This run uses the IHP SG13G2 PDK with a modified .lib file. The gates' delay, capacitance and power values were changed, so the results differ from those of the original IHP SG13G2. The other PDK files (.lef, .gds, wire RC) are unchanged.

`config.mk`:
```
export PLATFORM = ihp-sg13g2
export DESIGN_NAME = rs232_avm_slave
export DESIGN_NICKNAME = d
export VERILOG_FILES = /design/src/rtl/rs232_avm_slave.sv
export SDC_FILE = /design/constraint.sdc
export NUM_CORES = 1
export LEC_CHECK = 0
export BUFFER_PORTS_ARGS = -buffer_cell sg13g2_buf_2
export CORE_MARGIN = 22
export CORE_UTILIZATION = 35
export CTS_BUF_LIST = sg13g2_buf_4 sg13g2_buf_8
export DETAILED_ROUTE_END_ITERATION = 6
export GPL_TIMING_DRIVEN = 0
export LIB_FILES = /design/modified/sg13g2_stdcell_typ_1p20V_25C.lib
export PLACE_DENSITY_LB_ADDON = 0.15
export SLEW_MARGIN = 15
export SYNTH_ARGS = -nofsm -noshare
export SYNTH_HDL_FRONTEND = slang
export SYNTH_SLANG_ARGS = --single-unit
```
`constraint.sdc`:
```
create_clock -name avm_clk -period 1.5 [get_ports avm_clk]
set_clock_uncertainty 0.2 [all_clocks]
set_input_delay 0.075 -clock avm_clk [delete_from_list [all_inputs] [get_ports avm_clk]]
set_output_delay 0.075 -clock avm_clk [all_outputs]
set_load 0.005 [all_outputs]
```
`src/rtl/rs232_avm_slave.sv`:
```
`timescale 1ns/1ps
// -----------------------------------------------------------------------------
// rs232_avm_slave
//
// Avalon-MM slave wrapping an 8N1 UART (LSB first, idle-high line).
// Register map (byte addresses):
//   0x00  RX data  (read)  : {24'b0, rx_byte}, pops the RX holding register
//   0x04  TX data  (write) : writedata[7:0] is transmitted when TRDY=1
//   0x08  status   (read)  : bit7 RRDY, bit6 TRDY, bit3 ROE, bit2 FE
//
// Every transfer takes exactly two cycles: one wait state, then completion.
//
// Ports:
//   avm_clk          single clock for all logic
//   avm_rst          asynchronous active-high reset
//   avs_address      5-bit byte address
//   avs_read/write   Avalon-MM requests
//   avs_writedata    write data, only [7:0] used
//   avs_readdata     read response, valid in the completion cycle
//   avs_waitrequest  stall, high in the first cycle of each transfer
//   uart_rxd         serial input (asynchronous, synchronized internally)
//   uart_txd         serial output
//
// Parameter:
//   CLKS_PER_BIT     clock cycles per serial bit, >= 4
//
// Configuration macro:
//   RS232_RX_FIFO_EN when defined, the RX holding register becomes a
//                    4-entry FIFO; otherwise a single holding register.
// -----------------------------------------------------------------------------
module rs232_avm_slave #(
  parameter int CLKS_PER_BIT = 434
) (
  input  logic        avm_clk,
  input  logic        avm_rst,
  input  logic [4:0]  avs_address,
  input  logic        avs_read,
  input  logic        avs_write,
  input  logic [31:0] avs_writedata,
  output logic [31:0] avs_readdata,
  output logic        avs_waitrequest,
  input  logic        uart_rxd,
  output logic        uart_txd
);

  localparam int BW = (CLKS_PER_BIT > 1) ? $clog2(CLKS_PER_BIT) : 1;
  localparam logic [BW-1:0] BAUD_LAST = BW'(CLKS_PER_BIT - 1);
  localparam logic [BW-1:0] BAUD_HALF = BW'(CLKS_PER_BIT / 2 - 1);
  localparam logic [BW-1:0] BAUD_ONE  = BW'(1);

  localparam logic [4:0] ADDR_RX   = 5'd0;
  localparam logic [4:0] ADDR_TX   = 5'd4;
  localparam logic [4:0] ADDR_STAT = 5'd8;

  typedef enum logic [1:0] {R_IDLE, R_START, R_DATA, R_STOP} rx_state_t;
  typedef enum logic [1:0] {T_IDLE, T_START, T_DATA, T_STOP} tx_state_t;

  // ---------------------------------------------------------------------------
  // Bus handshake
  // ---------------------------------------------------------------------------
  logic        req;
  logic        ack_reg;
  logic        xfer_done;
  logic [31:0] readdata_reg;
  logic [31:0] rdata_next;
  logic        rd_armed_reg;
  logic        rd_armed_next;
  logic        rx_rd_done;
  logic        tx_wr_done;

  // Shared status / RX holding signals
  logic        rrdy;
  logic        trdy;
  logic [7:0]  rx_head;
  logic        roe_reg;
  logic        fe_reg;
  logic        rx_pop;
  logic        overrun;
  logic [7:0]  status;

  // Upper write data bits are intentionally ignored.
  logic        unused_wdata;
  assign unused_wdata = ^avs_writedata[31:8];

  assign req             = avs_read | avs_write;
  assign avs_waitrequest = req & ~ack_reg;
  assign xfer_done       = req & ack_reg;
  assign avs_readdata    = readdata_reg;

  assign rx_rd_done = xfer_done & avs_read & (avs_address == ADDR_RX);
  assign tx_wr_done = xfer_done & avs_write & ~avs_read & (avs_address == ADDR_TX);

  assign status = {rrdy, trdy, 2'b00, roe_reg, fe_reg, 2'b00};

  // Read data is captured during the wait cycle and presented in the
  // completion cycle. The pop is armed only if the captured data was real,
  // so a byte landing between the two cycles is never lost.
  always_comb begin
    rdata_next    = 32'd0;
    rd_armed_next = 1'b0;
    if (avs_read && !ack_reg) begin
      case (avs_address)
        ADDR_RX: begin
          rdata_next    = rrdy ? {24'd0, rx_head} : 32'd0;
          rd_armed_next = rrdy;
        end
        ADDR_STAT: rdata_next = {24'd0, status};
        default:   rdata_next = 32'd0;
      endcase
    end
  end

  always_ff @(posedge avm_clk or posedge avm_rst) begin
    if (avm_rst) begin
      ack_reg      <= 1'b0;
      readdata_reg <= 32'd0;
      rd_armed_reg <= 1'b0;
    end else begin
      ack_reg      <= req & ~ack_reg;
      readdata_reg <= rdata_next;
      rd_armed_reg <= rd_armed_next;
    end
  end

  assign rx_pop = rx_rd_done & rd_armed_reg;

  // ---------------------------------------------------------------------------
  // RX synchronizer and edge detect
  // ---------------------------------------------------------------------------
  logic [1:0] sync_reg;
  logic       rx_s;
  logic       rx_prev_reg;

  assign rx_s = sync_reg[1];

  always_ff @(posedge avm_clk or posedge avm_rst) begin
    if (avm_rst) begin
      sync_reg    <= 2'b11;
      rx_prev_reg <= 1'b1;
    end else begin
      sync_reg    <= {sync_reg[0], uart_rxd};
      rx_prev_reg <= rx_s;
    end
  end

  // ---------------------------------------------------------------------------
  // RX FSM
  // ---------------------------------------------------------------------------
  rx_state_t      rx_state_reg, rx_state_next;
  logic [BW-1:0]  rx_baud_reg, rx_baud_next;
  logic [2:0]     rx_bit_reg, rx_bit_next;
  logic [7:0]     rx_shift_reg, rx_shift_next;
  logic           rx_ok;
  logic           rx_err;

  always_ff @(posedge avm_clk or posedge avm_rst) begin
    if (avm_rst) begin
      rx_state_reg <= R_IDLE;
      rx_baud_reg  <= '0;
      rx_bit_reg   <= 3'd0;
      rx_shift_reg <= 8'd0;
    end else begin
      rx_state_reg <= rx_state_next;
      rx_baud_reg  <= rx_baud_next;
      rx_bit_reg   <= rx_bit_next;
      rx_shift_reg <= rx_shift_next;
    end
  end

  always_comb begin
    rx_state_next = rx_state_reg;
    rx_baud_next  = rx_baud_reg + BAUD_ONE;
    rx_bit_next   = rx_bit_reg;
    rx_shift_next = rx_shift_reg;
    rx_ok         = 1'b0;
    rx_err        = 1'b0;
    case (rx_state_reg)
      R_IDLE: begin
        rx_baud_next = '0;
        if (rx_prev_reg && !rx_s) rx_state_next = R_START;
      end
      R_START: begin
        // Mid-point of the start bit: a line already back high was a glitch.
        if (rx_baud_reg == BAUD_HALF) begin
          rx_baud_next  = '0;
          rx_bit_next   = 3'd0;
          rx_state_next = rx_s ? R_IDLE : R_DATA;
        end
      end
      R_DATA: begin
        if (rx_baud_reg == BAUD_LAST) begin
          rx_baud_next  = '0;
          rx_shift_next = {rx_s, rx_shift_reg[7:1]};
          rx_bit_next   = rx_bit_reg + 3'd1;
          if (rx_bit_reg == 3'd7) rx_state_next = R_STOP;
        end
      end
      R_STOP: begin
        if (rx_baud_reg == BAUD_LAST) begin
          rx_baud_next  = '0;
          rx_state_next = R_IDLE;
          rx_ok         = rx_s;
          rx_err        = ~rx_s;
        end
      end
      default: rx_state_next = R_IDLE;
    endcase
  end

  // ---------------------------------------------------------------------------
  // RX holding storage
  // ---------------------------------------------------------------------------
`ifdef RS232_RX_FIFO_EN
  logic [7:0] fifo_mem [4];
  logic [1:0] wr_ptr_reg;
  logic [1:0] rd_ptr_reg;
  logic [2:0] count_reg;
  logic       fifo_full;
  logic       fifo_push;

  assign fifo_full = (count_reg == 3'd4);
  // A pop in the same cycle frees a slot, so a full FIFO still accepts.
  assign fifo_push = rx_ok & (~fifo_full | rx_pop);
  assign overrun   = rx_ok & fifo_full & ~rx_pop;
  assign rrdy      = (count_reg != 3'd0);
  assign rx_head   = fifo_mem[rd_ptr_reg];

  always_ff @(posedge avm_clk) begin
    if (fifo_push) fifo_mem[wr_ptr_reg] <= rx_shift_reg;
  end

  always_ff @(posedge avm_clk or posedge avm_rst) begin
    if (avm_rst) begin
      wr_ptr_reg <= 2'd0;
      rd_ptr_reg <= 2'd0;
      count_reg  <= 3'd0;
    end else begin
      if (fifo_push) wr_ptr_reg <= wr_ptr_reg + 2'd1;
      if (rx_pop)    rd_ptr_reg <= rd_ptr_reg + 2'd1;
      case ({fifo_push, rx_pop})
        2'b10:   count_reg <= count_reg + 3'd1;
        2'b01:   count_reg <= count_reg - 3'd1;
        default: count_reg <= count_reg;
      endcase
    end
  end
`else
  logic [7:0] rx_byte_reg;
  logic       rrdy_reg;

  // A byte arriving while the old one is being read replaces it cleanly.
  assign overrun = rx_ok & rrdy_reg & ~rx_pop;
  assign rrdy    = rrdy_reg;
  assign rx_head = rx_byte_reg;

  always_ff @(posedge avm_clk or posedge avm_rst) begin
    if (avm_rst) begin
      rx_byte_reg <= 8'd0;
      rrdy_reg    <= 1'b0;
    end else if (rx_ok && !overrun) begin
      rx_byte_reg <= rx_shift_reg;
      rrdy_reg    <= 1'b1;
    end else if (rx_pop) begin
      rrdy_reg    <= 1'b0;
    end
  end
`endif

  // Error flags: a new event in the clearing cycle wins over the clear.
  always_ff @(posedge avm_clk or posedge avm_rst) begin
    if (avm_rst) begin
      roe_reg <= 1'b0;
      fe_reg  <= 1'b0;
    end else begin
      if (overrun)         roe_reg <= 1'b1;
      else if (rx_rd_done) roe_reg <= 1'b0;
      if (rx_err)          fe_reg  <= 1'b1;
      else if (rx_rd_done) fe_reg  <= 1'b0;
    end
  end

  // ---------------------------------------------------------------------------
  // TX FSM
  // ---------------------------------------------------------------------------
  tx_state_t      tx_state_reg, tx_state_next;
  logic [BW-1:0]  tx_baud_reg, tx_baud_next;
  logic [2:0]     tx_bit_reg, tx_bit_next;
  logic [7:0]     tx_shift_reg, tx_shift_next;
  logic           txd_reg, txd_next;
  logic           tx_load;

  // The transmitter is free exactly when it sits idle.
  assign trdy     = (tx_state_reg == T_IDLE);
  assign tx_load  = tx_wr_done & trdy;
  assign uart_txd = txd_reg;

  always_ff @(posedge avm_clk or posedge avm_rst) begin
    if (avm_rst) begin
      tx_state_reg <= T_IDLE;
      tx_baud_reg  <= '0;
      tx_bit_reg   <= 3'd0;
      tx_shift_reg <= 8'd0;
      txd_reg      <= 1'b1;
    end else begin
      tx_state_reg <= tx_state_next;
      tx_baud_reg  <= tx_baud_next;
      tx_bit_reg   <= tx_bit_next;
      tx_shift_reg <= tx_shift_next;
      txd_reg      <= txd_next;
    end
  end

  // The line value is computed one cycle ahead so uart_txd is a flop output.
  always_comb begin
    tx_state_next = tx_state_reg;
    tx_baud_next  = tx_baud_reg + BAUD_ONE;
    tx_bit_next   = tx_bit_reg;
    tx_shift_next = tx_shift_reg;
    txd_next      = txd_reg;
    case (tx_state_reg)
      T_IDLE: begin
        tx_baud_next = '0;
        txd_next     = 1'b1;
        if (tx_load) begin
          tx_state_next = T_START;
          tx_shift_next = avs_writedata[7:0];
          txd_next      = 1'b0;
        end
      end
      T_START: begin
        if (tx_baud_reg == BAUD_LAST) begin
          tx_baud_next  = '0;
          tx_bit_next   = 3'd0;
          tx_state_next = T_DATA;
          txd_next      = tx_shift_reg[0];
        end
      end
      T_DATA: begin
        if (tx_baud_reg == BAUD_LAST) begin
          tx_baud_next = '0;
          tx_bit_next  = tx_bit_reg + 3'd1;
          if (tx_bit_reg == 3'd7) begin
            tx_state_next = T_STOP;
            txd_next      = 1'b1;
          end else begin
            tx_shift_next = {1'b0, tx_shift_reg[7:1]};
            txd_next      = tx_shift_reg[1];
          end
        end
      end
      T_STOP: begin
        if (tx_baud_reg == BAUD_LAST) begin
          tx_baud_next  = '0;
          tx_state_next = T_IDLE;
        end
      end
      default: tx_state_next = T_IDLE;
    endcase
  end

endmodule

```
`ihp-sg13g2_excerpts/config.mk`:
```
# Excerpt of ihp-sg13g2/config.mk
# A value set with ?= is a default, which the design's own settings replace.
export DONT_USE_CELLS += \
sg13g2_lgcp_1 \
sg13g2_sighold \
sg13g2_slgcp_1 \
sg13g2_dfrbp_2
export IO_PLACER_V ?= Metal2
export IO_PLACER_H ?= Metal3
export MIN_ROUTING_LAYER    ?= Metal2
export MAX_ROUTING_LAYER    ?= Metal5
```
`ihp-sg13g2_excerpts/tech.lef`:
```
# Excerpt of ihp-sg13g2/lef/sg13g2_tech.lef
LAYER Metal2
  TYPE ROUTING ;
  DIRECTION VERTICAL ;
  PITCH 0.48 ;
  WIDTH 0.20 ;
END Metal2
LAYER Metal3
  TYPE ROUTING ;
  DIRECTION HORIZONTAL ;
  PITCH 0.42 ;
  WIDTH 0.20 ;
END Metal3
LAYER Metal4
  TYPE ROUTING ;
  DIRECTION VERTICAL ;
  PITCH 0.48 ;
  WIDTH 0.20 ;
END Metal4
LAYER Metal5
  TYPE ROUTING ;
  DIRECTION HORIZONTAL ;
  PITCH 0.42 ;
  WIDTH 0.20 ;
END Metal5
# Excerpt of ihp-sg13g2/lef/sg13g2_stdcell.lef
SITE CoreSite
  CLASS CORE ;
  SIZE 0.48 BY 3.78 ;
END CoreSite
```
`ihp-sg13g2_excerpts/setRC.tcl`:
```
# Excerpt of ihp-sg13g2/setRC.tcl
# Resistance in kohm and capacitance in pF, per um of wire. Final timing uses extracted values instead.
set_layer_rc -layer Metal2 -resistance 2.53519E-03 -capacitance 1.69121E-04
set_layer_rc -layer Metal3 -resistance 1.54329E-03 -capacitance 1.82832E-04
set_layer_rc -layer Metal4 -resistance 6.31424E-04 -capacitance 1.66454E-04
set_layer_rc -layer Metal5 -resistance 6.84051E-04 -capacitance 8.57431E-05
set_wire_rc -signal -resistance 2.07259E-03 -capacitance 1.73072E-04
set_wire_rc -clock -resistance 2.48603E-03 -capacitance 1.44812E-04
```
`ihp-sg13g2_excerpts/modified/cells.lib`:
```
/* modified .lib (not the original values) */
/* An excerpt, not the whole library; the values are the modified ones that the flow read. It holds,
   for a selection of cell families, the type with the most total area after synthesis of the first
   run. Some cells of the worst setup path after synthesis of the first run are included. Some of
   that path's arcs have their delay table, with only the index points near the path's slews and
   loads. Of an arc's conditions, only those that set its delay on the path are kept. Further tables
   are examples, with their first few index points only. Everything else is left out. */
/* /design/modified/sg13g2_stdcell_typ_1p20V_25C.lib (modified) */
library (sg13g2_stdcell_typ_1p20V_25C) {
  delay_model : table_lookup;
  capacitive_load_unit (1,pf);
  leakage_power_unit : "1pW";
  time_unit : "1ns";
  voltage_unit : "1V";
  input_threshold_pct_fall : 50;
  input_threshold_pct_rise : 50;
  nom_voltage : 1.2;
  output_threshold_pct_fall : 50;
  output_threshold_pct_rise : 50;
  slew_lower_threshold_pct_fall : 20;
  slew_lower_threshold_pct_rise : 20;
  slew_upper_threshold_pct_fall : 80;
  slew_upper_threshold_pct_rise : 80;
  power_lut_template (POWER_7x7ds1) {
    variable_1 : input_transition_time;
    variable_2 : total_output_net_capacitance;
  }
  lu_table_template (TIMING_DELAY_7x7ds1) {
    variable_1 : input_net_transition;
    variable_2 : total_output_net_capacitance;
  }
  power_lut_template (passive_POWER_7x1ds1) {
    variable_1 : input_transition_time;
  }
  cell (sg13g2_a21oi_1) {
    area : 9.072;
    cell_leakage_power : 113.332;
    pin (Y) {
      direction : "output";
      function : "!((A1*A2)+B1)";
      timing () {
        related_pin : "A1";
        timing_sense : negative_unate;
        timing_type : combinational;
        cell_rise (TIMING_DELAY_7x7ds1) {
          index_1 ("0.0186, 0.0966, 0.174");
          index_2 ("0.001, 0.0234, 0.039");
          values ( \
            "0.0347135, 0.13224, 0.198865", \
            "0.0537594, 0.15626, 0.223198", \
            "0.0641851, 0.176454, 0.244244" \
          );
        }
      }
    }
    pin (A1) {
      direction : "input";
      capacitance : 0.00280295;
      rise_capacitance : 0.00277691;
      fall_capacitance : 0.00282899;
    }
    pin (A2) {
      direction : "input";
      capacitance : 0.00283603;
      rise_capacitance : 0.00287911;
      fall_capacitance : 0.00279294;
    }
    pin (B1) {
      direction : "input";
      capacitance : 0.00267681;
      rise_capacitance : 0.00274238;
      fall_capacitance : 0.00261124;
    }
  }
  cell (sg13g2_and4_1) {
    area : 14.5152;
    cell_leakage_power : 71.3972;
    pin (X) {
      direction : "output";
      function : "(A*B*C*D)";
      timing () {
        related_pin : "D";
        timing_sense : positive_unate;
        timing_type : combinational;
        cell_rise (TIMING_DELAY_7x7ds1) {
          index_1 ("0.0186, 0.0966, 0.174");
          index_2 ("0.001, 0.0234");
          values ( \
            "0.141066, 0.22474", \
            "0.169295, 0.253356", \
            "0.190028, 0.275146" \
          );
        }
      }
    }
    pin (A) {
      direction : "input";
      capacitance : 0.00194321;
      rise_capacitance : 0.00193225;
      fall_capacitance : 0.00195417;
    }
    pin (B) {
      direction : "input";
      capacitance : 0.00204655;
      rise_capacitance : 0.00207481;
      fall_capacitance : 0.00201827;
    }
    pin (C) {
      direction : "input";
      capacitance : 0.00204278;
      rise_capacitance : 0.00207868;
      fall_capacitance : 0.00200688;
    }
    pin (D) {
      direction : "input";
      capacitance : 0.0020493;
      rise_capacitance : 0.00209294;
      fall_capacitance : 0.00200565;
    }
  }
  cell (sg13g2_buf_1) {
    area : 7.2576;
    cell_leakage_power : 99.2853;
    pin (X) {
      direction : "output";
      function : "A";
    }
    pin (A) {
      direction : "input";
      capacitance : 0.00224076;
      rise_capacitance : 0.0022698;
      fall_capacitance : 0.00221171;
    }
  }
  cell (sg13g2_buf_4) {
    area : 14.5152;
    pin (X) {
      direction : "output";
      function : "A";
      timing () {
        related_pin : "A";
        timing_sense : positive_unate;
        timing_type : combinational;
        cell_fall (TIMING_DELAY_7x7ds1) {
          index_1 ("0.0186, 0.0966, 0.174");
          index_2 ("0.001, 0.0936");
          values ( \
            "0.0768069, 0.155775", \
            "0.122809, 0.203018", \
            "0.153166, 0.23594" \
          );
        }
      }
    }
    pin (A) {
      direction : "input";
      capacitance : 0.00366513;
      rise_capacitance : 0.00382061;
      fall_capacitance : 0.00350966;
    }
  }
  cell (sg13g2_dfrbpq_1) {
    area : 48.9888;
    cell_leakage_power : 433.939;
    pin (Q) {
      direction : "output";
      function : "IQ";
      timing () {
        related_pin : "CLK";
        timing_sense : non_unate;
        timing_type : rising_edge;
        cell_rise (TIMING_DELAY_7x7ds1) {
          index_1 ("0.0186, 0.0966");
          index_2 ("0.001, 0.0234");
          values ( \
            "0.121923, 0.172814", \
            "0.151229, 0.202568" \
          );
        }
      }
    }
    pin (CLK) {
      direction : "input";
      capacitance : 0.00232653;
      rise_capacitance : 0.00249425;
      fall_capacitance : 0.00213085;
      internal_power () {
        rise_power (passive_POWER_7x1ds1) {
          index_1 ("0.0186, 0.0966, 0.174");
          values ( \
            "0.00541293, 0.00522364, 0.00523658" \
          );
        }
      }
    }
    pin (D) {
      direction : "input";
      capacitance : 0.00119248;
      rise_capacitance : 0.00118401;
      fall_capacitance : 0.00120096;
    }
    pin (RESET_B) {
      direction : "input";
      capacitance : 0.00427279;
      rise_capacitance : 0.00428114;
      fall_capacitance : 0.00426584;
    }
    ff (IQ,IQN) {
      clear : "RESET_B'";
      clocked_on : "CLK";
      next_state : "D";
    }
  }
  cell (sg13g2_inv_1) {
    area : 5.4432;
    cell_leakage_power : 46.6224;
    pin (Y) {
      direction : "output";
      function : "!(A)";
      timing () {
        related_pin : "A";
        timing_sense : negative_unate;
        timing_type : combinational;
        cell_rise (TIMING_DELAY_7x7ds1) {
          index_1 ("0.0186, 0.0966");
          index_2 ("0.001, 0.0234, 0.039");
          values ( \
            "0.0259115, 0.10697, 0.161453", \
            "0.0501901, 0.160498, 0.217151" \
          );
        }
      }
    }
    pin (A) {
      direction : "input";
      capacitance : 0.00240866;
      rise_capacitance : 0.00245213;
      fall_capacitance : 0.0023652;
    }
  }
  cell (sg13g2_mux2_1) {
    area : 18.144;
    cell_leakage_power : 201.998;
    pin (X) {
      direction : "output";
      function : "(!S*A0)+(S*A1)";
      timing () {
        related_pin : "S";
        timing_sense : negative_unate;
        timing_type : combinational;
        when : "(A0 * !A1)";
        cell_rise (TIMING_DELAY_7x7ds1) {
          index_1 ("0.0186, 0.0966");
          index_2 ("0.001, 0.0234, 0.039");
          values ( \
            "0.153697, 0.245789, 0.303888", \
            "0.197988, 0.290218, 0.348335" \
          );
        }
      }
      internal_power () {
        related_pin : "S";
        rise_power (POWER_7x7ds1) {
          index_1 ("0.0186, 0.0966, 0.174");
          index_2 ("0.001, 0.0234, 0.039");
          values ( \
            "0.00689835, 0.0071876, 0.0072085", \
            "0.00682893, 0.00710351, 0.0071479", \
            "0.00680521, 0.00702599, 0.00707281" \
          );
        }
      }
    }
    pin (A0) {
      direction : "input";
      capacitance : 0.00183516;
      rise_capacitance : 0.00186319;
      fall_capacitance : 0.00180713;
    }
    pin (A1) {
      direction : "input";
      capacitance : 0.00190384;
      rise_capacitance : 0.00193175;
      fall_capacitance : 0.00187593;
    }
    pin (S) {
      direction : "input";
      capacitance : 0.0033332;
      rise_capacitance : 0.00336375;
      fall_capacitance : 0.00330266;
    }
  }
  cell (sg13g2_nand2_1) {
    area : 7.2576;
    cell_leakage_power : 63.3716;
    pin (Y) {
      direction : "output";
      function : "!(A*B)";
    }
    pin (A) {
      direction : "input";
      capacitance : 0.00204901;
      rise_capacitance : 0.00207862;
      fall_capacitance : 0.0020194;
    }
    pin (B) {
      direction : "input";
      capacitance : 0.00211447;
      rise_capacitance : 0.00219818;
      fall_capacitance : 0.00203074;
    }
  }
  cell (sg13g2_nand3b_1) {
    area : 12.7008;
    pin (Y) {
      direction : "output";
      function : "!(!A_N*B*C)";
      timing () {
        related_pin : "A_N";
        timing_sense : positive_unate;
        timing_type : combinational;
        cell_fall (TIMING_DELAY_7x7ds1) {
          index_1 ("0.0966, 0.174");
          index_2 ("0.001, 0.0234");
          values ( \
            "0.114172, 0.260375", \
            "0.13476, 0.281042" \
          );
        }
      }
    }
    pin (A_N) {
      direction : "input";
      capacitance : 0.00157802;
      rise_capacitance : 0.00159929;
      fall_capacitance : 0.00155674;
    }
    pin (B) {
      direction : "input";
      capacitance : 0.00211089;
      rise_capacitance : 0.00218594;
      fall_capacitance : 0.00203584;
    }
    pin (C) {
      direction : "input";
      capacitance : 0.00212279;
      rise_capacitance : 0.00220892;
      fall_capacitance : 0.00203666;
    }
  }
  cell (sg13g2_nor2_1) {
    area : 7.2576;
    cell_leakage_power : 75.4604;
    pin (Y) {
      direction : "output";
      function : "!(A+B)";
      internal_power () {
        related_pin : "B";
        rise_power (POWER_7x7ds1) {
          index_1 ("0.0186, 0.0966, 0.174");
          index_2 ("0.001, 0.0234");
          values ( \
            "0.00152439, 0.00180951", \
            "0.00146746, 0.00163666", \
            "0.00157262, 0.00162156" \
          );
        }
      }
    }
    pin (A) {
      direction : "input";
      capacitance : 0.00243254;
      rise_capacitance : 0.00240974;
      fall_capacitance : 0.00245534;
    }
    pin (B) {
      direction : "input";
      capacitance : 0.00233525;
      rise_capacitance : 0.00239422;
      fall_capacitance : 0.00227627;
    }
  }
  cell (sg13g2_nor2b_2) {
    area : 12.7008;
    pin (Y) {
      direction : "output";
      function : "!(A+!B_N)";
      timing () {
        related_pin : "B_N";
        timing_sense : positive_unate;
        timing_type : combinational;
        cell_rise (TIMING_DELAY_7x7ds1) {
          index_1 ("0.0186, 0.0966, 0.174");
          index_2 ("0.001, 0.0468");
          values ( \
            "0.0777717, 0.211842", \
            "0.115418, 0.249606", \
            "0.140412, 0.275384" \
          );
        }
      }
    }
    pin (A) {
      direction : "input";
      capacitance : 0.00453732;
      rise_capacitance : 0.00466238;
      fall_capacitance : 0.00441226;
    }
    pin (B_N) {
      direction : "input";
      capacitance : 0.00214438;
      rise_capacitance : 0.00218002;
      fall_capacitance : 0.00210874;
    }
  }
  cell (sg13g2_o21ai_1) {
    area : 9.072;
    cell_leakage_power : 55.7216;
    pin (Y) {
      direction : "output";
      function : "!((A1+A2)*B1)";
      timing () {
        related_pin : "A1";
        timing_sense : negative_unate;
        timing_type : combinational;
        cell_rise (TIMING_DELAY_7x7ds1) {
          index_1 ("0.0186, 0.0966, 0.174");
          index_2 ("0.001, 0.0234");
          values ( \
            "0.0728572, 0.243753", \
            "0.10393, 0.279075", \
            "0.124134, 0.309304" \
          );
        }
      }
    }
    pin (A1) {
      direction : "input";
      capacitance : 0.00242752;
      rise_capacitance : 0.00249421;
      fall_capacitance : 0.00236082;
    }
    pin (A2) {
      direction : "input";
      capacitance : 0.00240523;
      rise_capacitance : 0.00253983;
      fall_capacitance : 0.00227064;
    }
    pin (B1) {
      direction : "input";
      capacitance : 0.00231093;
      rise_capacitance : 0.00237573;
      fall_capacitance : 0.00224614;
    }
  }
  cell (sg13g2_or2_1) {
    area : 9.072;
    cell_leakage_power : 79.2775;
    pin (X) {
      direction : "output";
      function : "(A+B)";
      timing () {
        related_pin : "A";
        timing_sense : positive_unate;
        timing_type : combinational;
        cell_rise (TIMING_DELAY_7x7ds1) {
          index_1 ("0.0186, 0.0966");
          index_2 ("0.001, 0.0234, 0.039");
          values ( \
            "0.0749677, 0.162714, 0.220479", \
            "0.124395, 0.212837, 0.270674" \
          );
        }
      }
    }
    pin (A) {
      direction : "input";
      capacitance : 0.00207375;
      rise_capacitance : 0.00206581;
      fall_capacitance : 0.00208168;
    }
    pin (B) {
      direction : "input";
      capacitance : 0.00192958;
      rise_capacitance : 0.00197313;
      fall_capacitance : 0.00188603;
    }
  }
  cell (sg13g2_tielo) {
    area : 7.2576;
    cell_leakage_power : 47.4354;
    pin (L_LO) {
      direction : "output";
      function : "0";
    }
  }
  cell (sg13g2_xor2_1) {
    area : 14.5152;
    cell_leakage_power : 101.649;
    pin (X) {
      direction : "output";
      function : "(A^B)";
      timing () {
        related_pin : "A";
        timing_sense : non_unate;
        timing_type : combinational;
        cell_rise (TIMING_DELAY_7x7ds1) {
          index_1 ("0.0186, 0.0966");
          index_2 ("0.001, 0.0234, 0.039");
          values ( \
            "0.0428701, 0.139187, 0.205154", \
            "0.0637579, 0.16335, 0.229532" \
          );
        }
      }
    }
    pin (A) {
      direction : "input";
      capacitance : 0.0042515;
      rise_capacitance : 0.0043021;
      fall_capacitance : 0.00420089;
    }
    pin (B) {
      direction : "input";
      capacitance : 0.00380035;
      rise_capacitance : 0.00386041;
      fall_capacitance : 0.00374029;
    }
  }
}
```
The following results are with the modified .lib, not the original.
# The excerpt's cells in the synthesized netlist of the first run

Cells by type:

| cell type        | number | total area (µm²) |
|---|---|---|
| dfrbpq_1         | 69     | 3380.2 |
| mux2_1           | 33     | 598.8 |
| nor2_1           | 34     | 246.8 |
| buf_1            | 29     | 210.5 |
| o21ai_1          | 19     | 172.4 |
| xor2_1           | 9      | 130.6 |
| nand2_1          | 15     | 108.9 |
| inv_1            | 18     | 98.0 |
| a21oi_1          | 8      | 72.6 |
| and4_1           | 5      | 72.6 |
| or2_1            | 5      | 45.4 |
| nand3b_1         | 2      | 25.4 |
| nor2b_2          | 2      | 25.4 |
| buf_4            | 1      | 14.5 |
| tielo            | 1      | 7.3 |
| other types (15) | 67     | 721.9 |
| all cells        | 317    | 5931.1 |

# Slew, load and delay along the worst setup path after synthesis of the first run

OpenSTA, ideal clock, no wires.

Path kind: reg-to-reg
Launch clock arrival: 0.0000 ns

Arcs:

| cell type | pins     | transitions  | slew at the input (ns) | fanout | output load (pF) | cell delay (ns) | arrival at the output (ns) |
|---|---|---|---|---|---|---|---|
| dfrbpq_1  | CLK to Q | rise to rise | 0.0000                 | 7      | 0.0172           | 0.1518          | 0.1518 |
| nor2b_2   | B_N to Y | rise to rise | 0.0620                 | 2      | 0.0043           | 0.1084          | 0.2602 |
| and4_1    | D to X   | rise to rise | 0.0389                 | 4      | 0.0096           | 0.1805          | 0.4408 |
| nand3_1   | C to Y   | rise to fall | 0.0649                 | 5      | 0.0104           | 0.1384          | 0.5791 |
| nand3b_1  | A_N to Y | fall to fall | 0.1222                 | 1      | 0.0035           | 0.1374          | 0.7164 |
| buf_4     | A to X   | fall to fall | 0.0724                 | 8      | 0.0264           | 0.1304          | 0.8469 |
| mux2_1    | S to X   | fall to rise | 0.0448                 | 1      | 0.0012           | 0.1693          | 1.0162 |

Arrival: 1.0162 ns
Data required time: 1.2063 ns
Slack: 0.1901 ns

The following results are with the modified .lib, not the original.
==> results.toml, run 1 <==
[routing]
drcViolationCount = 0
finalWirelength_mm = 9.887
drt_iter0_markers = 92
antenna_left = 0
vias = 2357
wl_per_cell_um = 22.02
viasPerCell = 5.249
wl_metal4_um = 36
wl_metal2_mm = 5.727
wl_metal3_mm = 4.124
firstDrtPassIters = 4

[clocking]
clockBufferDepth = 2
clock_latency_ps = 410
cts_sinks = 69
clk_pin_slew_ps = 40
htree_levels = 4
numCtsBuffers = 17
cts-root-buf = "buf_4"
cts_tree = "built"

[min_path]
hold_path.class = "reg -> reg"

[critical_path]
slowest_stage = "dlygate4sd3_1"
endpoint_kind = "flip-flop"
required_ps = 1630
crit_arrival_ps = 1590
crit_chain = "dlygate4sd3_1 > buf_2 > nor3_2 > nand4_1 > dlygate4sd3_1 > a21o_1"
path_max_fanout = 3
setup.worst_path.start_class = "input port"
slowest_delay_ps = 560
path_class = "in -> reg"
cpMostUsedCell = "dlygate4sd3_1"
reg2reg_slack_ps = 90

[finish]
diodes = 0
stdcell_count = 449
layout.nets = 482
syn2layout_area_growth_pct = 25.42
drive_above_1_share = 0.1314
fillers = 1028
final_util = 0.4450

[floorplanning]
die_w_um = 174.2
tap_cells = 0
start_util = 0.3548
die_area_um2 = 30340
die_height_um = 174.2
core_um2 = 16720
ios = 76
rows = 34

[synth]
synthCells = 317
synth_area_per_cell_um2 = 18.71
synth_sequential_area_ratio = 0.5699
yosysMostFrequentCell = "dfrbpq_1"
ys_top_cells_by_area = "dfrbpq_1 57%, mux2_1 10%, nor2_1 4.2%, buf_1 3.5%, o21ai_1 2.9%"
synth_common_cells = "69 x dfrbpq_1, 34 x nor2_1, 33 x mux2_1"
synth_area_leader_cell = "dfrbpq_1"
yosys_warnings = 1
ys_seq_elements = 69
synth_area_um2 = 5931
synthFlopType = "dfrbpq_1"
synth_top_area_frac = 0.5699
synth.distinct_cells = 30

[timing]
slew_violations = 0
worstMarginPinSlew_ps = 284.2
fin_ws_ps = 38.99
min_period_ps = 1461
hold_violations = 1
setup_viol = 0
rsz0062_at_grt = "yes"
whs_ps = -5.971
period_share = 0.9740
relSlewSlack = 0.8867
max_freq_ghz = 0.6845
drv_fanout = 1

[outcome]
violations = "negative hold slack, max-fanout violations"
status = "finished, violations left"

[power_and_ir_drop]
total_power_mw = 2.398
comb_power_share = 0.054
clkPwrFrac = 0.436
leakage_nw = 507.6
powerDensity_nw_per_um2 = 322.4
power_frac_seq = 0.510
netSwitchingFraction = 0.2329
p_switching_mw = 0.5585
peakVddDrop_v = 0.003754
power.internal_mw = 1.839

[global_routing]
grt-ovfl-total = 0
grt_usage = 0.04540
antenna_found_initial = 0
grt_pass1_vias = 2473
grt_pass1_wl_mm = 15.58
grt_max_degree = 17

[placement]
place_congestion = 0.5091
dp_hpwl_mm = 7.267
dp.cells = 385
post-place-ws_ps = -80.43
port_buffers = 27

[flow_run]
maxCapViolCount = 0
[placed cells by master (no fill, tap or decap), types with 8 or more instances in the layout]
cell	count
dfrbpq_1	67
buf_1	55
nor2_1	34
mux2_1	33
buf_2	31
inv_1	28
dlygate4sd3_1	25
tielo	24
o21ai_1	19
buf_8	17
nand2_1	15
xor2_1	9
nand4_1	8
a21oi_1	8
nand3_1	8
xnor2_1	8
[through the flow]
stage	setup TNS, ps	area (um^2)	hold slack [ps]
2_1_floorplan	0	6100	-77.92
3_3_place_gp	-469.5	6345	-56.05
3_5_place_dp	-757.8	6476	-56.93
4_1_cts	0	7267	-300.3
5_1_grt	-166.9	7439	9.034
6_report	0	7439	-5.971
[routing by layer]
| layer | GRT usage | up-vias | share of wire |
|---|---|---|---|
| Metal1 | - | 1338 | - |
| Metal5 | 0 | - | 0 |
| Metal2 | 0.1169 | 1013 | 0.58 |
| Metal4 | 0 | 0 | 0.0036 |
| Metal3 | 0.07025 | 6 | 0.42 |
[power groups by stage]
stage	Clock, mW	Sequential (mW)	Combinational (mW)
5_1_grt	1.16	1.22	0.148
3_3_place_gp	0	1.24	0.0866
4_1_cts	1.09	1.22	0.120
2_1_floorplan	0	1.24	0.0577
6_report	1.05	1.22	0.129
3_5_place_dp	0	1.24	0.0950
[final timing paths]
path                                       from              end  cells past startpoint
worst max register to register  tx_state_reg[0]  tx_shift_reg[3]                      6
worst min-delay path                sync_reg[1]      rx_prev_reg                      0
worst min register to register      sync_reg[1]      rx_prev_reg                      0
worst max-delay path             avs_address[4]          roe_reg                      6
max in group asynchronous               avm_rst   rx_byte_reg[0]                      7
min in group asynchronous               avm_rst      rx_prev_reg                      5
[critical path, delay by kind of cell]
family	cells	cell delay, ps
AO/OA/AOI/OAI	1	90
AND/OR/NAND/NOR	2	310
buffers and inverters	3	1120
[cell type report]
cell class                      instances  area (um^2)  area share
Buffer                                 32        257.6     0.03463
Clock buffer                           17        391.9     0.05268
Clock inverter                         11        59.88    0.008049
Inverter                               18        99.79     0.01341
Multi-Input combinational cell        197         2203      0.2961
Sequential cell                        69         3384      0.4549
Tie cell                               24        174.2     0.02341
Timing Repair Buffer                   81        869.1      0.1168
[repair_timing]
item,CTS,global route
hold endpoints to repair,28,13
endpoints found under the setup margin,13,31
cloned,0,0
pin swaps,2,8
setup buffers,3,8
hold buffers,19,7
gates resized for setup,2,5
[cells by family (layout without fill, tap and decap cells)]
family / Yosys count / in the layout / share of synthesized area
flops: 69 / 69 / 0.5699
buf+inv: 50 / 159 / 0.05751
compound gates: 37 / 37 / 0.06146
mux: 33 / 33 / 0.1010
simple gates: 110 / 110 / 0.1673
other cells: 1 / 24 / 0.001224
xor+xnor: 17 / 17 / 0.04160
(Power assumes the default switching activity.)
==> inputs of run 2 (changes only) <==
ABC_AREA = 1   (was not set)
The following results are with the modified .lib, not the original.
==> run 2 against run 1 <==
Compared with the run above:
- the run ends with max-fanout violations unresolved
- via count rose by 17%
- sequential share of layout area fell by 0.19 points
- maximum frequency rose by 7.1%
- synthesized area rose by 3.8%
- final area rose by 0.32%
- die area rose by 2.8%
- global-route usage rose by 0.38 points
==> results.toml, run 2 <==
[floorplanning]
start_util = 0.3615
die_height_um = 176.6
die_w_um = 176.6
rows = 34
core_um2 = 17030
ios = 76
die_area_um2 = 31190
tap_cells = 0

[timing]
fin_setup_tns_ps = 0
relSlewSlack = 0.8942
max_freq_ghz = 0.7328
rsz0062_at_grt = "no"
drv_fanout = 1
period_share = 0.9098
hold_violations = 0
min_period_ps = 1365
slew_violations = 0
worstMarginPinSlew_ps = 265.4
setup_viol = 0

[global_routing]
grt_max_degree = 17
grt-ovfl-total = 0
grt_pass1_vias = 2882
grt_pass1_wl_mm = 17.22
antenna_found_initial = 0
grt_util_metal3 = 0.07971
grt_busiest_layer = "Metal2"
grt_use_metal2 = 0.1222
use_metal4 = 0
grt_usage = 0.04925

[clocking]
numCtsBuffers = 17
clockBufferDepth = 2
htree_levels = 4
post-cts-setup-buffer-count = 0
clk_pin_slew_ps = 40
cts_tree = "built"
clock_latency_ps = 420
cts-root-buf = "buf_4"
cts_sinks = 69

[critical_path]
setup.worst_path.start_class = "flip-flop"
reg2reg_depth = 10
worstReg2RegEnd = "tx_shift_reg[0]"
endpoint_kind = "flip-flop"
crit_arrival_ps = 1490
path_max_fanout = 8
crit_start = "tx_state_reg[0]"
required_ps = 1630
reg2reg_slack_ps = 140
timing.rr.start = "tx_state_reg[0]"
path_class = "reg -> reg"

[routing]
drcViolationCount = 0
wl_per_cell_um = 20.73
drt_iter0_markers = 79
antenna_left = 0
firstDrtPassIters = 4
vias = 2757
viasPerCell = 5.272
finalWirelength_mm = 10.84

[synth]
yosysMostFrequentCell = "nand2_1"
synth_area_leader_cell = "dfrbpq_1"
synth_sequential_area_ratio = 0.5492
ys_top_cells_by_area = "dfrbpq_1 55%, nand2_1 8.7%, a21oi_1 5.7%, nor2_1 5.1%, inv_1 4.0%"
yosys_warnings = 1
synth_top_area_frac = 0.5492
synthFlopType = "dfrbpq_1"
synth_common_cells = "74 x nand2_1, 69 x dfrbpq_1, 45 x inv_1"
ys_seq_elements = 69
synth_area_per_cell_um2 = 15.01
synth.distinct_cells = 21
synthCells = 410
synth_area_um2 = 6154

[placement]
place_congestion = 0.5166
placed_area_um2 = 6684
dp_hpwl_mm = 8.256
port_buffers = 27

[min_path]
worst_hold_path.endpoint = "rx_prev_reg"
whs_path_depth = 0
worstHoldStart = "sync_reg[1]"
hold_path.class = "reg -> reg"

[outcome]
violations = "max-fanout violations"
status = "finished, violations left"

[finish]
syn2layout_area_growth_pct = 21.26
layout.nets = 556
final_common_cell = "nand2_1"
final_cell_area_um2 = 7463
diodes = 0
layout_common_cells = "73 x nand2_1, 69 x dfrbpq_1, 55 x inv_1"
drive_above_1_share = 0.1377

[power_and_ir_drop]
total_power_mw = 2.692
leakage_nw = 522.4
powerDensity_nw_per_um2 = 360.8
peakVddDrop_v = 0.01218

[flow_run]
maxCapViolCount = 0
## run 2: worst max-delay path by stage
stage	slack [ps]	endpoint	depth (start not counted)
4_1_cts	10	tx_shift_reg[6]	10
5_1_grt	10	tx_shift_reg[0]	10
3_5_place_dp	-20	rx_byte_reg[0]	6
3_3_place_gp	20	rx_shift_reg[3]	2
2_1_floorplan	450	ack_reg	1
6_report	140	tx_shift_reg[0]	10
## run 2: per-stage QoR
stage,std cells,util,setup slack (ps),hold slack [ps]
after CTS,523,0.4373,13.37,7.828
after floorplan,433,-,450.3,-77.92
after global routing,523,0.4383,14.35,18.28
final,523,0.4383,135.3,7.013
after global placement,460,0.3858,24.97,-57.39
after detailed placement,476,0.3926,-20.86,-55.98
## run 2: cell type report
cell class / count / area [um^2]
Fill cell: 1050 / 9564
Sequential cell: 69 / 3380
Multi-Input combinational cell: 262 / 2264
Timing Repair Buffer: 62 / 680.4
Clock buffer: 17 / 391.9
Inverter: 51 / 301.2
Buffer: 27 / 210.5
Tie cell: 24 / 174.2
Clock inverter: 11 / 59.88
## run 2: where the power goes
part	total [mW]	internal [mW]	switching (mW)
registers	1.32	1.27	0.0494
logic	0.317	0.108	0.209
clock network	1.06	0.563	0.494
total	2.69	1.94	0.752
## run 2: logic make-up after synthesis
kind of cell | count (synthesis) | synth area share
xor gates and xnor gates | 7 | 0.01651
and+or+nand+nor | 196 | 0.2633
other | 1 | 0.001179
buffers and inverters | 78 | 0.08284
DFF | 69 | 0.5492
AOI/OAI and AO/OA | 59 | 0.08697
## run 2: repair_timing
action	in CTS	in global routing
endpoints found under the hold margin	35	1
gates resized for setup	0	5
hold buffers	19	1
endpoints found under the setup margin	0	12
## run 2: worst max-delay path, stage by stage, from the launching register on
cell and delay, ps:
dfrbpq_1 160, inv_2 50, nand2_2 70, buf_2 160, a21oi_1 90, inv_1 70, nand2_2 60, buf_4 150
nand2_2 130, nor2b_1 80, nor2_1 50
## run 2: routing by layer
layer	part of all wire	routed length, um	vias up
Metal1	-	-	1525
Metal2	0.56	6026	1214
Metal3	0.44	4723	18
Metal4	0.0084	91	0
Metal5	0	0	-
==> inputs of run 3 (changes only) <==
BUFFER_PORTS_ARGS = -buffer_cell sg13g2_buf_1   (was -buffer_cell sg13g2_buf_2)
The following results are with the modified .lib, not the original.
==> run 3 against run 2 <==
Compared with the run above:
- the run still ends with max-fanout violations unresolved
- core utilization fell by 0.22 points
- sequential share of layout area rose by 0.23 points
- power fell by 0.81%
- critical path type unchanged
- critical endpoint is now tx_shift_reg[6]
==> results.toml, run 3 (synthesized netlist as in run 2, its figures left out) <==
[clocking]
post-cts-setup-buffer-count = 0
cts_sinks = 69
cts_tree = "built"
clk_pin_slew_ps = 40
clock_latency_ps = 420
numCtsBuffers = 17
clockBufferDepth = 2
cts-root-buf = "buf_4"
htree_levels = 4

[outcome]
violations = "max-fanout violations"
status = "finished, violations left"

[floorplanning]
die_area_um2 = 31190
die_height_um = 176.6
tap_cells = 0
die_w_um = 176.6
core_um2 = 17030
ios = 76
start_util = 0.3615
rows = 34

[critical_path]
slowest_stage = "dfrbpq_1"
path_max_fanout = 8
crit_chain = "inv_2 > nand2_2 > buf_2 > a21oi_1 > inv_1 > nand2_2 > buf_2 > nand2_2 > nor2b_1 > nor2_1"
required_ps = 1630
crit_arrival_ps = 1500
setup.worst_path.start_class = "flip-flop"
path_class = "reg -> reg"
endpoint_kind = "flip-flop"
cpMostUsedCell = "nand2_2"
slowest_delay_ps = 160

[timing]
hold_violations = 0
drv_fanout = 1
period_share = 0.9145
worstMarginPinSlew_ps = 258.6
max_freq_ghz = 0.7290
min_period_ps = 1372
setup_viol = 0
fin_ws_ps = 128.3
relSlewSlack = 0.8969
slew_violations = 0

[finish]
multiInputGateArea_um2 = 2264
layout_common_cells = "73 x nand2_1, 69 x dfrbpq_1, 66 x buf_1"
final_cell_area_um2 = 7425
diodes = 0
layout.nets = 557
syn2layout_area_growth_pct = 20.64
final_util = 0.4361
fillers = 1064
final_common_cell = "nand2_1"
drive_above_1_share = 0.08588
seqCellArea_um2 = 3380

[placement]
dp_hpwl_mm = 8.240
post-place-ws_ps = -0.5317
place_congestion = 0.5161
placed_area_um2 = 6635
port_buffers = 27

[routing]
wl_metal4_um = 98
firstDrtPassIters = 4
vias = 2711
antenna_left = 0
viasPerCell = 5.174
drcViolationCount = 0
wl_per_cell_um = 20.31
drt_iter0_markers = 57
finalWirelength_mm = 10.64
wl_metal3_mm = 4.628
wl_metal2_mm = 5.916

[flow_run]
maxCapViolCount = 0

[global_routing]
antenna_found_initial = 0
grt_max_degree = 17
grt_usage = 0.04937
grt_pass1_vias = 2858
grt_pass1_wl_mm = 17.39
grt-ovfl-total = 0

[power_and_ir_drop]
peakVddDrop_v = 0.003702
leakage_nw = 520.1
powerDensity_nw_per_um2 = 359.7

[min_path]
hold_path.class = "reg -> reg"
[run 3: cell types whose count changed in the layout (fill, tap and decap cells not counted), sizes merged]
cell,previous run,this run
dlygate4sd3,19,20
[run 3: through the flow]
step	cells	setup TNS, ps	hold slack (ps)	power [mW]
after floorplan	433	0	-77.92	1.519
after global placement	460	0	-57.92	1.608
after detailed placement	476	-0.5317	-57.74	1.618
after CTS	524	0	7.971	2.707
after global routing	524	-0.9599	20.81	2.852
final	524	0	8.041	2.670
[run 3: worst max-delay path: cells and delay by family, from the launching register on]
| family | cells | cell delay [ps] |
|---|---|---|
| buffers and inverters | 4 | 430 |
| AND/OR/NAND/NOR | 5 | 370 |
| flip-flops | 1 | 160 |
| AO/OA/AOI/OAI | 1 | 100 |
[run 3: metal layers]
layer / global-route usage / part of all wire / vias up
Metal4: 0 / 0.0092 / 0
Metal2: 0.1258 / 0.56 / 1166
Metal1: - / - / 1526
Metal3: 0.07736 / 0.43 / 19
Metal5: 0 / 0 / -
[run 3: what timing repair did]
item / CTS / global route
cloned: 0 / 0
resized for setup: 1 / 3
hold buffers: 20 / 1
setup endpoints to repair: 1 / 15
endpoints found under the hold margin: 38 / 1
pin swaps: 0 / 1
[run 3: final cells by class]
type,count,share of cell area
Multi-Input combinational cell,262,0.3050
Clock inverter,11,0.008065
Tie cell,24,0.02346
Clock buffer,17,0.05279
Inverter,51,0.04057
Buffer,27,0.02835
Sequential cell,69,0.4553
Timing Repair Buffer,63,0.08651
[run 3: path summary, 6_finish.rpt]
path,from,endpoint,slack [ps],cells after the start
max in group asynchronous,avm_rst,rx_shift_reg[6],150,6
max reg2reg,tx_state_reg[0],tx_shift_reg[6],130,10
min,sync_reg[1],rx_prev_reg,8,0
min reg2reg,sync_reg[1],rx_prev_reg,8,0
max,tx_state_reg[0],tx_shift_reg[6],130,10
min in group asynchronous,avm_rst,rx_state_reg[0],290,4
[run 3: power breakdown]
group          switching [mW]  internal (mW)
registers              0.0517           1.27
logic                   0.203          0.105
clock network           0.479          0.563
total                   0.734           1.94
